### config.mk
export PLATFORM = ihp-sg13g2
export DESIGN_NAME = uart_frame_parser
export DESIGN_NICKNAME = d
export VERILOG_FILES = /design/src/rtl/uart_pkg.sv /design/src/rtl/uart_commit_fifo.sv /design/src/rtl/uart_frame_parser.sv
export SDC_FILE = /design/constraint.sdc
export NUM_CORES = 1
export LEC_CHECK = 0
export BUFFER_PORTS_ARGS = -buffer_cell sg13g2_buf_2
export CAP_MARGIN = 20
export CORE_UTILIZATION = 47
export DETAILED_ROUTE_END_ITERATION = 10
export PLACE_DENSITY = 0.62
export SYNTH_ARGS = -nofsm -noshare
export SYNTH_HDL_FRONTEND = slang
export SYNTH_HIERARCHICAL = 1
export SYNTH_SLANG_ARGS = --single-unit
### constraint.sdc
create_clock -name clk -period 6.75 [get_ports clk]
set_input_delay 1.35 -clock clk [delete_from_list [all_inputs] [get_ports clk]]
set_output_delay 1.35 -clock clk [all_outputs]
set_load 0.02 [all_outputs]
### src/rtl/uart_pkg.sv
// Shared types for the UART frame parser: parser states, error causes and FIFO entry layout.
package uart_pkg;

   typedef enum logic [1:0] {
      ST_HUNT    = 2'd0,
      ST_LEN     = 2'd1,
      ST_PAYLOAD = 2'd2,
      ST_CHK     = 2'd3
   } parse_state_t;

   typedef enum logic [1:0] {
      ERR_BAD_LEN  = 2'd0,
      ERR_BAD_CHK  = 2'd1,
      ERR_OVERFLOW = 2'd2,
      ERR_TIMEOUT  = 2'd3
   } err_code_t;

   // Odd so the autobaud receiver upstream can time the start bit against bit 0.
   localparam logic [7:0] SYNC_DEFAULT = 8'h55;

   typedef struct packed {
      logic       last;
      logic [7:0] data;
   } entry_t;

endpackage

### src/rtl/uart_commit_fifo.sv
// Payload FIFO with a speculative write pointer that is either committed or rewound per frame.
module uart_commit_fifo
   import uart_pkg::*;
#(
   parameter int DEPTH = 64
) (
   input  logic       clk,
   input  logic       reset,
   input  logic       wr_en,
   input  entry_t     wr_entry,
   input  logic       commit,
   input  logic       rewind,
   output logic       m_valid,
   output logic [7:0] m_data,
   output logic       m_last,
   input  logic       m_ready,
   output logic       full
);

   localparam int AW = $clog2(DEPTH);
   localparam logic [AW:0] DEPTH_P = (AW+1)'(DEPTH);

   logic [AW:0] wr_ptr;
   logic [AW:0] commit_ptr;
   logic [AW:0] rd_ptr;
   logic [AW:0] rd_next;
   logic        pop;
   entry_t      mem [DEPTH];
   entry_t      head;

   // The reader only ever sees committed entries, so speculative data stays hidden.
   assign m_valid = (rd_ptr != commit_ptr);
   assign pop     = m_valid & m_ready;
   assign rd_next = rd_ptr + {{AW{1'b0}}, pop};
   assign full    = ((wr_ptr - rd_next) == DEPTH_P);
   assign head    = mem[rd_ptr[AW-1:0]];
   assign m_data  = head.data;
   assign m_last  = head.last;

   always_ff @(posedge clk) begin
      if (!reset) begin
         wr_ptr     <= '0;
         commit_ptr <= '0;
         rd_ptr     <= '0;
      end else begin
         rd_ptr <= rd_next;
         if (rewind)
            wr_ptr <= commit_ptr;
         else if (wr_en)
            wr_ptr <= wr_ptr + {{AW{1'b0}}, 1'b1};
         if (commit)
            commit_ptr <= wr_ptr;
      end
   end

   always_ff @(posedge clk) begin
      if (wr_en)
         mem[wr_ptr[AW-1:0]] <= wr_entry;
   end

endmodule

### src/rtl/uart_frame_parser.sv
// Deframes SYNC/LEN/payload/CHK byte streams and releases payload only after the checksum verifies.
module uart_frame_parser
   import uart_pkg::*;
#(
   parameter logic [7:0] SYNC_BYTE      = SYNC_DEFAULT,
   parameter int         MAX_LEN        = 32,
   parameter int         DEPTH          = 64,
   parameter int         TIMEOUT_CYCLES = 2000000
) (
   input  logic       clk,
   input  logic       reset,
   input  logic       rx_val,
   input  logic [7:0] rx_data,
   output logic       m_valid,
   output logic [7:0] m_data,
   output logic       m_last,
   input  logic       m_ready,
   output logic       frame_ok,
   output logic       frame_err,
   output logic [1:0] err_code
);

   localparam int TW = $clog2(TIMEOUT_CYCLES + 1);
   localparam logic [TW-1:0] TMO_LAST = TW'(TIMEOUT_CYCLES - 1);

   parse_state_t  state;
   logic          rx_val_q;
   logic [7:0]    len;
   logic [7:0]    cnt;
   logic [7:0]    chk_acc;
   logic [TW-1:0] tmo_cnt;

   logic   stb;
   logic   tmo_hit;
   logic   len_ok;
   logic   last_byte;
   logic   chk_match;
   logic   full;
   logic   wr_en;
   logic   ovf;
   logic   commit;
   logic   rewind;
   entry_t wr_entry;

   assign stb       = rx_val & ~rx_val_q;
   // A byte landing on the terminal count keeps the frame alive.
   assign tmo_hit   = (state != ST_HUNT) & ~stb & (tmo_cnt == TMO_LAST);
   assign len_ok    = (rx_data != 8'd0) && (rx_data <= 8'(MAX_LEN));
   assign last_byte = (cnt == len - 8'd1);
   assign chk_match = (rx_data == chk_acc);

   always_comb begin
      wr_en         = 1'b0;
      ovf           = 1'b0;
      commit        = 1'b0;
      rewind        = tmo_hit;
      wr_entry.last = last_byte;
      wr_entry.data = rx_data;
      if (stb && state == ST_PAYLOAD) begin
         wr_en = ~full;
         ovf   = full;
      end
      if (stb && state == ST_CHK) begin
         commit = chk_match;
         rewind = ~chk_match;
      end
      if (ovf)
         rewind = 1'b1;
   end

   always_ff @(posedge clk) begin
      if (!reset) begin
         state     <= ST_HUNT;
         rx_val_q  <= 1'b0;
         tmo_cnt   <= '0;
         frame_ok  <= 1'b0;
         frame_err <= 1'b0;
         err_code  <= ERR_BAD_LEN;
      end else begin
         rx_val_q  <= rx_val;
         frame_ok  <= 1'b0;
         frame_err <= 1'b0;
         if (state == ST_HUNT || stb || tmo_hit)
            tmo_cnt <= '0;
         else
            tmo_cnt <= tmo_cnt + TW'(1);

         if (tmo_hit) begin
            state     <= ST_HUNT;
            frame_err <= 1'b1;
            err_code  <= ERR_TIMEOUT;
         end else if (stb) begin
            unique case (state)
               ST_HUNT: begin
                  if (rx_data == SYNC_BYTE)
                     state <= ST_LEN;
               end
               ST_LEN: begin
                  if (len_ok) begin
                     len     <= rx_data;
                     chk_acc <= rx_data;
                     cnt     <= 8'd0;
                     state   <= ST_PAYLOAD;
                  end else begin
                     frame_err <= 1'b1;
                     err_code  <= ERR_BAD_LEN;
                     state     <= ST_HUNT;
                  end
               end
               ST_PAYLOAD: begin
                  if (full) begin
                     frame_err <= 1'b1;
                     err_code  <= ERR_OVERFLOW;
                     state     <= ST_HUNT;
                  end else begin
                     chk_acc <= chk_acc ^ rx_data;
                     cnt     <= cnt + 8'd1;
                     if (last_byte)
                        state <= ST_CHK;
                  end
               end
               ST_CHK: begin
                  if (chk_match) begin
                     frame_ok <= 1'b1;
                  end else begin
                     frame_err <= 1'b1;
                     err_code  <= ERR_BAD_CHK;
                  end
                  state <= ST_HUNT;
               end
               default: state <= ST_HUNT;
            endcase
         end
      end
   end

   uart_commit_fifo #(
      .DEPTH (DEPTH)
   ) u_fifo (
      .clk      (clk),
      .reset    (reset),
      .wr_en    (wr_en),
      .wr_entry (wr_entry),
      .commit   (commit),
      .rewind   (rewind),
      .m_valid  (m_valid),
      .m_data   (m_data),
      .m_last   (m_last),
      .m_ready  (m_ready),
      .full     (full)
   );

endmodule

* Yosys cells after proc, flatten, opt, wreduce, memory -nomap -nowiden
Memories as Yosys holds them, arrays and structs flattened. A register that Yosys moved wholly into a read port is not among the register bits.
Cells that the tools add are included.
** Word-level totals
- Register bits :: 73
- RAM bits :: 576
- Bits of input ports :: 12
- Output and inout port bits :: 14
- Logic and storage cells :: 101
- Memories kept :: 1
** Memory list
- u_fifo.mem :: depth 64, width 9, read ports 1, clocked after Yosys merged registers in 1, wr ports 1, RTL line uart_commit_fifo.sv:28 : entry_t mem [DEPTH];
** Operators by class
- Add/sub/neg operators :: 6
- $lt $le $gt $ge :: 1
- Eq/ne operators :: 16
- Mux-type cells :: 34
- Bitwise logic cells :: 12
- Reductions and logical operators :: 19
** Operators with widths (count)
- $mux 8 :: 4
- $pmux 8 s2 :: 2
- $add 21x1->21 const B :: 1
- $eq 21x21->1 const B :: 1
- $mux 2 :: 9
- $eq 8x8->1 :: 2
- $mux 7 :: 2
- $mux 1 :: 13
- $ne 3x3->1 const B :: 4
- $reduce_and 5->1 :: 2
- $add 8x1->8 const B :: 1
- $eq 8x7->1 const B :: 1
- $le 8x6->1 const B :: 1
- $pmux 2 s4 :: 1
- $reduce_bool 2->1 :: 4
- $reduce_bool 8->1 :: 1
- $sub 8x1->8 const B :: 1
- $xor 8x8->8 :: 1
- $add 7x1->7 :: 1
- $add 7x1->7 const B :: 1
- $eq 7x7->1 const B :: 1
- $ne 7x7->1 :: 1
- $not 1->1 :: 7
- $sub 7x7->7 :: 1
- other kinds (16) :: 25

* Logic depth before layout (Yosys ltp)
Gate-level depths: netlist (run 1).
- Word-level depth :: 9
- Mapped depth :: 18
- Depth with buffers taken out :: 13

* Hierarchy
Netlist (run 1), hierarchy kept.
** Modules (own cells, without submodules)
- uart_commit_fifo :: times used 1, cells an instance 1814, area an instance 50800.8 um2, sequential area each 29246.3 um2
- uart_frame_parser :: times used 1, cells an instance 312, area an instance 5203.7 um2, sequential area each 2547.4 um2

* Least setup slack after synthesis (run 1)
OpenSTA, ideal clock, no wires.
- Path type :: input to register
- Start :: input m_ready
- End :: memory u_fifo/mem[56][0] (netlist bit)
- Setup time :: 122 ps
- Arrival :: 2942 ps
- Required time :: 6628 ps
- Path slack :: 3686 ps
- Stages on the path :: 14
- Path buffers :: 4
- Cell sequence :: nand4_1 > a21oi_2 > nand2_1 > mux2_1 > nor4_2 > nor3_1 > buf_2 > nor2b_1 > buf_2 > nand2_1 > buf_1 > or2_1 > buf_2 > mux2_1
** Between the ends
- Word-level cells in the longest chain between the ends :: 8
** RTL lines
- from (decl) :: RTL line uart_frame_parser.sv:17 : input logic m_ready,
- $and 1x1->1 :: RTL line uart_commit_fifo.sv:33 : assign pop = m_valid & m_ready;
- $add 7x1->7 :: RTL line uart_commit_fifo.sv:34 : assign rd_next = rd_ptr + {{AW{1'b0}}, pop};
- $sub 7x7->7 :: RTL line uart_commit_fifo.sv:35 : assign full = ((wr_ptr - rd_next) == DEPTH_P);
- $eq 7x7->1 :: RTL line uart_commit_fifo.sv:35
- net full :: RTL line uart_frame_parser.sv:38 : logic full;
- $not 1->1 :: RTL line uart_frame_parser.sv:60 : wr_en = ~full;
- $mux 1 :: RTL line uart_frame_parser.sv:59 : if (stb && state == ST_PAYLOAD) begin
- net wr_en :: RTL line uart_frame_parser.sv:39 : logic wr_en;
- $mux 1 :: RTL line uart_commit_fifo.sv:57 : if (wr_en)
- $mux 1 (implied by the code) :: RTL line uart_commit_fifo.sv:58 : mem[wr_ptr[AW-1:0]] <= wr_entry;
- to (decl) :: RTL line uart_commit_fifo.sv:28
The timed path passes the listed nets, and every way through them passes these cells.

==> summary.md, run 1 <==
| Metric | Value |
|---|---|
| Status | `finished with violations` |
| Sequential element share of the synthesized area | `56.8%` |
| Taps Inserted | `0` |
| 1st-iter DRT viols | `770` |
| Router iterations before antenna repair | `4` |
| Cts repair resizes | `0` |
| Share of layout cells above drive strength 1 | `5.13%` |
| Setup bufs post-CTS | `0` |
| RSZ-0062 raised after global routing | `no` |
| CP Class | `reg -> out` |
| Fin crit share | `65.9%` |
| CP endpoint kind | `output port` |
| DP Wirelength | `75,400 µm` |
| Max-slew violations | `0` |
| Vias in the first global route | `19,850` |
| Area Growth Syn to Fin | `17.7%` |
| Reg clk slew, reported paths | `20 ps` |
| #FFs+latches synth | `649` |
| Gr ovfl total | `0` |
| Slew Limit Headroom | `75.3%` |
| Pwr dens | `136 nW/µm²` |
| Worst Max-Slew Pin Slew | `619 ps` |
| Clock Skew | `17.3 ps` |
| Peak VDD IR | `2110 µV` |
| IO buf count | `25` |
| WL final | `102,000 µm` |
| Routed length per instance | `34.8 µm` |
| Crit path time final | `4450 ps` |
| Final GP Congestion | `0.447` |
| Synthesized area | `56,000 µm²` |
| Most used routing layer | `Metal2` |
| Leakage | `3.62 µW` |
| Clock Sinks | `649` |
| WP data required | `5400 ps` |
| Clock Latency Late Sink | `360 ps` |
| H-tree Lvls | `4` |
| Max-fanout violation count | `1` |
| Final setup vio count | `0` |
| Max Freq | `225 MHz` |
| Core region area | `117,000 µm²` |
| Total number of vias | `17,760` |
| CTS tree | `built` |
| Largest net degree at the start of global routing | `17` |
| Hold path startpoint | `len[7]` |
| Critical path origin | `u_fifo/rd_ptr[0]` |
| Metal3 GRT Util | `15.2%` |
| Io pins | `26` |
| Reg-to-reg setup timing slack | `3050 ps` |
| Fin Setup TNS | `0 ps` |
| HP Class | `reg -> reg` |
| CTS Root Cell | `buf_16` |
| Initial Utilization | `47.8%` |
| Num CTS Buffers | `99` |
| Tot GR Track Use | `9.22%` |
| Syn Area/Cell | `26.3 µm²` |
| Die X | `380 µm` |
| Worst R2R Start | `u_fifo/rd_ptr[4]` |
| Synth unique cells | `37` |
| Initial antenna violation count | `0` |
| Rows | `90` |
| Post-route DRC | `0` |
| Routing usage on Metal2 | `22.3%` |
| Top post-synthesis cells by area | `dfrbpq_1 (57%), mux2_1 (19%), mux4_1 (12%), buf_1 (1.4%), buf_2 (1.4%)` |
| Metal4 usage | `0.00870%` |
| Hold-fix buffers, CTS | `0` |
| Max cap viols | `0` |
| Final net count | `2,940` |
| Util after Layout | `56.2%` |
| Ys Warns | `4` |
| Critical path peak fanout | `8` |
| Mapped Cells | `2,126` |
| Vias/cell | `6.04` |
| Post-synth top area share | `56.8%` |
| Cell taking the most area after synthesis | `dfrbpq_1` |
| Max Root-Sink Buffers | `3` |
| Violated checks | `max-fanout violations` |
| First-pass GRT wire length | `153,000 µm` |
| CP startpoint kind | `register` |
| Antenna viol nets, final | `0` |
| Worst path arrival time | `3100 ps` |
| Ant diodes | `0` |
| DIE HEIGHT | `380 µm` |
| Hold Violations, Final | `0` |
| Die area | `145,000 µm²` |
-- flip-flops by register name, summed over array words and instances, names as in the netlist, 7 cells and up --
register           cells
u_fifo/mem           576
tmo_cnt               21
chk_acc                8
cnt                    8
len                    8
u_fifo/commit_ptr      7
u_fifo/rd_ptr          7
u_fifo/wr_ptr          7
-- cell usage after synthesis (all sizes together) --
cell type,number
a21o,4
and4,1
nand2,48
o21ai,31
nor3,13
a22oi,16
nand3b,7
dfrbpq,649
xor2,33
nor2b,31
nand2b,23
mux2,599
or3,6
buf,216
inv,17
and3,5
nand3,26
a21oi,28
or2,6
nand4,9
mux4,175
tiehi,2
or4,4
and2,29
nor4,8
a221oi,4
nor2,103
xnor2,33
-- final timing paths --
check                                         end  cells past startpoint
worst max-delay path                    m_data[3]                     11
worst min-delay path                       len[7]                      1
worst max register to register  u_fifo/mem[50][2]                     12
worst min register to register             len[7]                      1
-- where the power goes --
group / internal [µW] / switching [µW]
sequential: 5210 / 1.71
clock: 2450 / 1180
combinational: 16.9 / 90.4
total: 7680 / 1270
-- cell families after synthesis --
logic type,share of synthesized area (%)
simple gates,5.01
compound gates,1.49
mux,31.3
buf+inv,3.68
xor+xnor,1.71
flops,56.8
other cells,0.0259
-- area by class of cell --
type | instances | area (µm²)
fill | 5799 | 51300
sequential | 649 | 31800
multi-input combinational | 1242 | 22100
clock buffer | 114 | 5170
tie | 649 | 4710
timing repair buffer | 270 | 2010
inverter | 17 | 92.5
clock inverter | 1 | 5.44
-- critical path, cell delays in order, from the launching register on --
cell	delay, ps
dfrbpq_1	210
buf_1	220
buf_1	290
buf_1	250
buf_1	310
buf_1	280
buf_1	310
mux4_1	310
mux4_1	230
a22oi_1	100
nand2_1	80
buf_2	120
-- metal layers --
layer,up-vias,wire length (µm)
Metal1,9369,-
Metal2,8245,55700
Metal3,143,45600
Metal4,3,952
Metal5,-,18
-- placed cells by master (no fill, tap or decap), types with 12 or more instances in the layout --
cell      instances
nand3_1          26
inv_1            18
xor2_1           33
dfrbpq_1        649
tiehi           649
buf_16          114
nor2b_1          30
o21ai_1          31
mux4_1          175
a22oi_1          16
buf_2            26
xnor2_1          33
a21oi_1          25
nand2_1          47
mux2_1          599
buf_1           244
and2_1           29
nor2_1          102
nor3_1           12
nand2b_1         23
-- metrics by stage --
step                cells  power, µW  hold WS, ps  area, µm²  setup slack [ps]
floorplan            2773       5330          265      60700              3690
global placement     2827       5360          277      60700              2400
detailed placement   2827       5360          282      60700              2390
CTS                  2942       8990          289      65900              2160
global route         2942       9140          296      65900              2010
finish               2942       8960          288      65900              2300
Power figures use the tool's default switching activity.
==> inputs of run 2 (changes only) <==
PLACE_DENSITY = 0.64   (was 0.62)
clock period = 3.6 ns   (was 6.75 ns; I/O delays follow)
==> summary.md, run 2 (synthesized netlist as in run 1, its figures left out) <==
| Metric | Value |
|---|---|
| Status | `finished with violations` |
| Violated checks | `max-fanout violations` |
| Fin crit share | `94.8%` |
| Filler instances | `5,728` |
| CP endpoint kind | `output port` |
| CTS tree | `built` |
| Slowest cell on the critical path | `dfrbpq_1` |
| Antenna viol nets, final | `0` |
| Worst path bufs/invs | `6` |
| Rows | `90` |
| Taps Inserted | `0` |
| Post-route DRC | `0` |
| Area Growth Syn to Fin | `18.0%` |
| CP delay by family, top | `buffers and inverters` |
| Leakage | `3.63 µW` |
| Gr ovfl total | `0` |
| Worst R2R Start | `u_fifo/rd_ptr[0]` |
| Max-slew violations | `0` |
| Hold-fix buffers, CTS | `0` |
| Router iterations before antenna repair | `4` |
| Largest net degree at the start of global routing | `17` |
| HP Class | `reg -> reg` |
| Worst setup path endpoint | `m_last` |
| IO buf count | `25` |
| Total number of vias | `17,804` |
| 1st-iter DRT viols | `692` |
| Hold path depth | `1` |
| Cell Count, Final, Fillers Out | `2,957` |
| Hold Violations, Final | `0` |
| Core region area | `117,000 µm²` |
| Worst flop-to-flop path endpoint | `u_fifo/mem[35][8]` |
| Max Freq | `293 MHz` |
| Max reg flops | `576` |
| DP Wirelength | `76,700 µm` |
| Routed length per instance | `34.7 µm` |
| Max Root-Sink Buffers | `3` |
| Worst path arrival time | `2690 ps` |
| CTS Root Cell | `buf_16` |
| Crit path time final | `3410 ps` |
| Critical path origin | `u_fifo/rd_ptr[0]` |
| Fin Setup TNS | `0 ps` |
| R2R depth | `14` |
| Clock Latency Late Sink | `350 ps` |
| CP startpoint kind | `register` |
| CP most frequent cell | `buf_2` |
| Peak VDD IR | `2580 µV` |
| Die area | `145,000 µm²` |
| Die X | `380 µm` |
| Final net count | `2,955` |
| Pwr dens | `254 nW/µm²` |
| First-pass GRT wire length | `153,000 µm` |
| Reg-to-reg setup timing slack | `430 ps` |
| Vias/cell | `6.02` |
| WP data required | `2880 ps` |
| Worst stage delay on the critical path | `340 ps` |
| Dpl cells | `2,842` |
| Final setup vio count | `0` |
| DIE HEIGHT | `380 µm` |
| Critical Path Stages | `10` |
| H-tree Lvls | `4` |
| Most frequent cells in the layout | `dfrbpq_1 (649), tiehi (649), mux2_1 (599), buf_1 (237), mux4_1 (175)` |
| Slew Limit Headroom | `78.6%` |
| Initial Utilization | `47.8%` |
| Io pins | `26` |
| Clock Sinks | `649` |
| Clock Skew | `18.3 ps` |
| Final GP Congestion | `0.446` |
| Initial antenna violation count | `0` |
| Critical-path cell list | `buf_1 > buf_2 > buf_1 > buf_2 > buf_2 > mux4_1 > mux4_1 > a22oi_1 > nand2_1 > buf_2` |
| Ant diodes | `0` |
| Vias in the first global route | `19,904` |
| WL final | `102,000 µm` |
| CP Class | `reg -> out` |
| Reg clk slew, reported paths | `30 ps` |
| Critical path peak fanout | `8` |
| Tot GR Track Use | `9.23%` |
| Max-fanout violation count | `1` |
| RSZ-0062 raised after global routing | `no` |
| Share of layout cells above drive strength 1 | `5.85%` |
| Num CTS Buffers | `99` |
| Max cap viols | `0` |
| Setup bufs post-CTS | `0` |
| Worst Max-Slew Pin Slew | `538 ps` |
[run 2: power by group]
part	internal [µW]	total, µW	switching (µW)
combinational	31.3	200	169
sequential	9780	9780	3.24
clock	4590	6820	2230
[run 2: routing by layer]
| metal | GRT usage, % | vias to the layer above | wire length, µm |
|---|---|---|---|
| Metal1 | - | 9396 | - |
| Metal4 | 0.136 | 0 | 1250 |
| Metal2 | 22.2 | 8287 | 55500 |
| Metal3 | 15.2 | 121 | 45700 |
| Metal5 | 0 | - | 0 |
[run 2: worst min path at each step]
stage                start  endpoint  slack (ps)
finish              len[7]    len[7]         290
global route        len[7]    len[7]         300
CTS                 len[7]    len[7]         290
detailed placement  len[7]    len[7]         280
global placement    len[7]    len[7]         270
floorplan           len[7]    len[7]         270
[run 2: per-stage QoR]
| step | utilization [%] | cell area [µm²] | worst slack, ps | total power [µW] | hold slack (ps) |
|---|---|---|---|---|---|
| finish | 56.4 | 66100 | 185 | 16800 | 292 |
| global route | 56.4 | 66100 | 16.7 | 17100 | 300 |
| CTS | 56.3 | 66100 | 30.2 | 16900 | 292 |
| detailed placement | 51.9 | 60900 | 395 | 10000 | 284 |
| global placement | 51.9 | 60900 | 382 | 10000 | 274 |
| floorplan | - | 60700 | 1170 | 9990 | 265 |
[run 2: final cells by class]
cell class	count	area (µm²)	share of cell area [%]
Tie cell	649	4710	7.13
Clock buffer	114	5170	7.83
Timing Repair Buffer	285	2170	3.28
Inverter	17	92.5	0.140
Multi-Input combinational cell	1242	22100	33.5
Clock inverter	1	5.44	0.00824
Sequential cell	649	31800	48.1
[run 2: repair_timing]
action,4_1_cts,5_1_grt
gates cloned,0,0
resized for setup,3,6
setup endpoints to repair,3,9
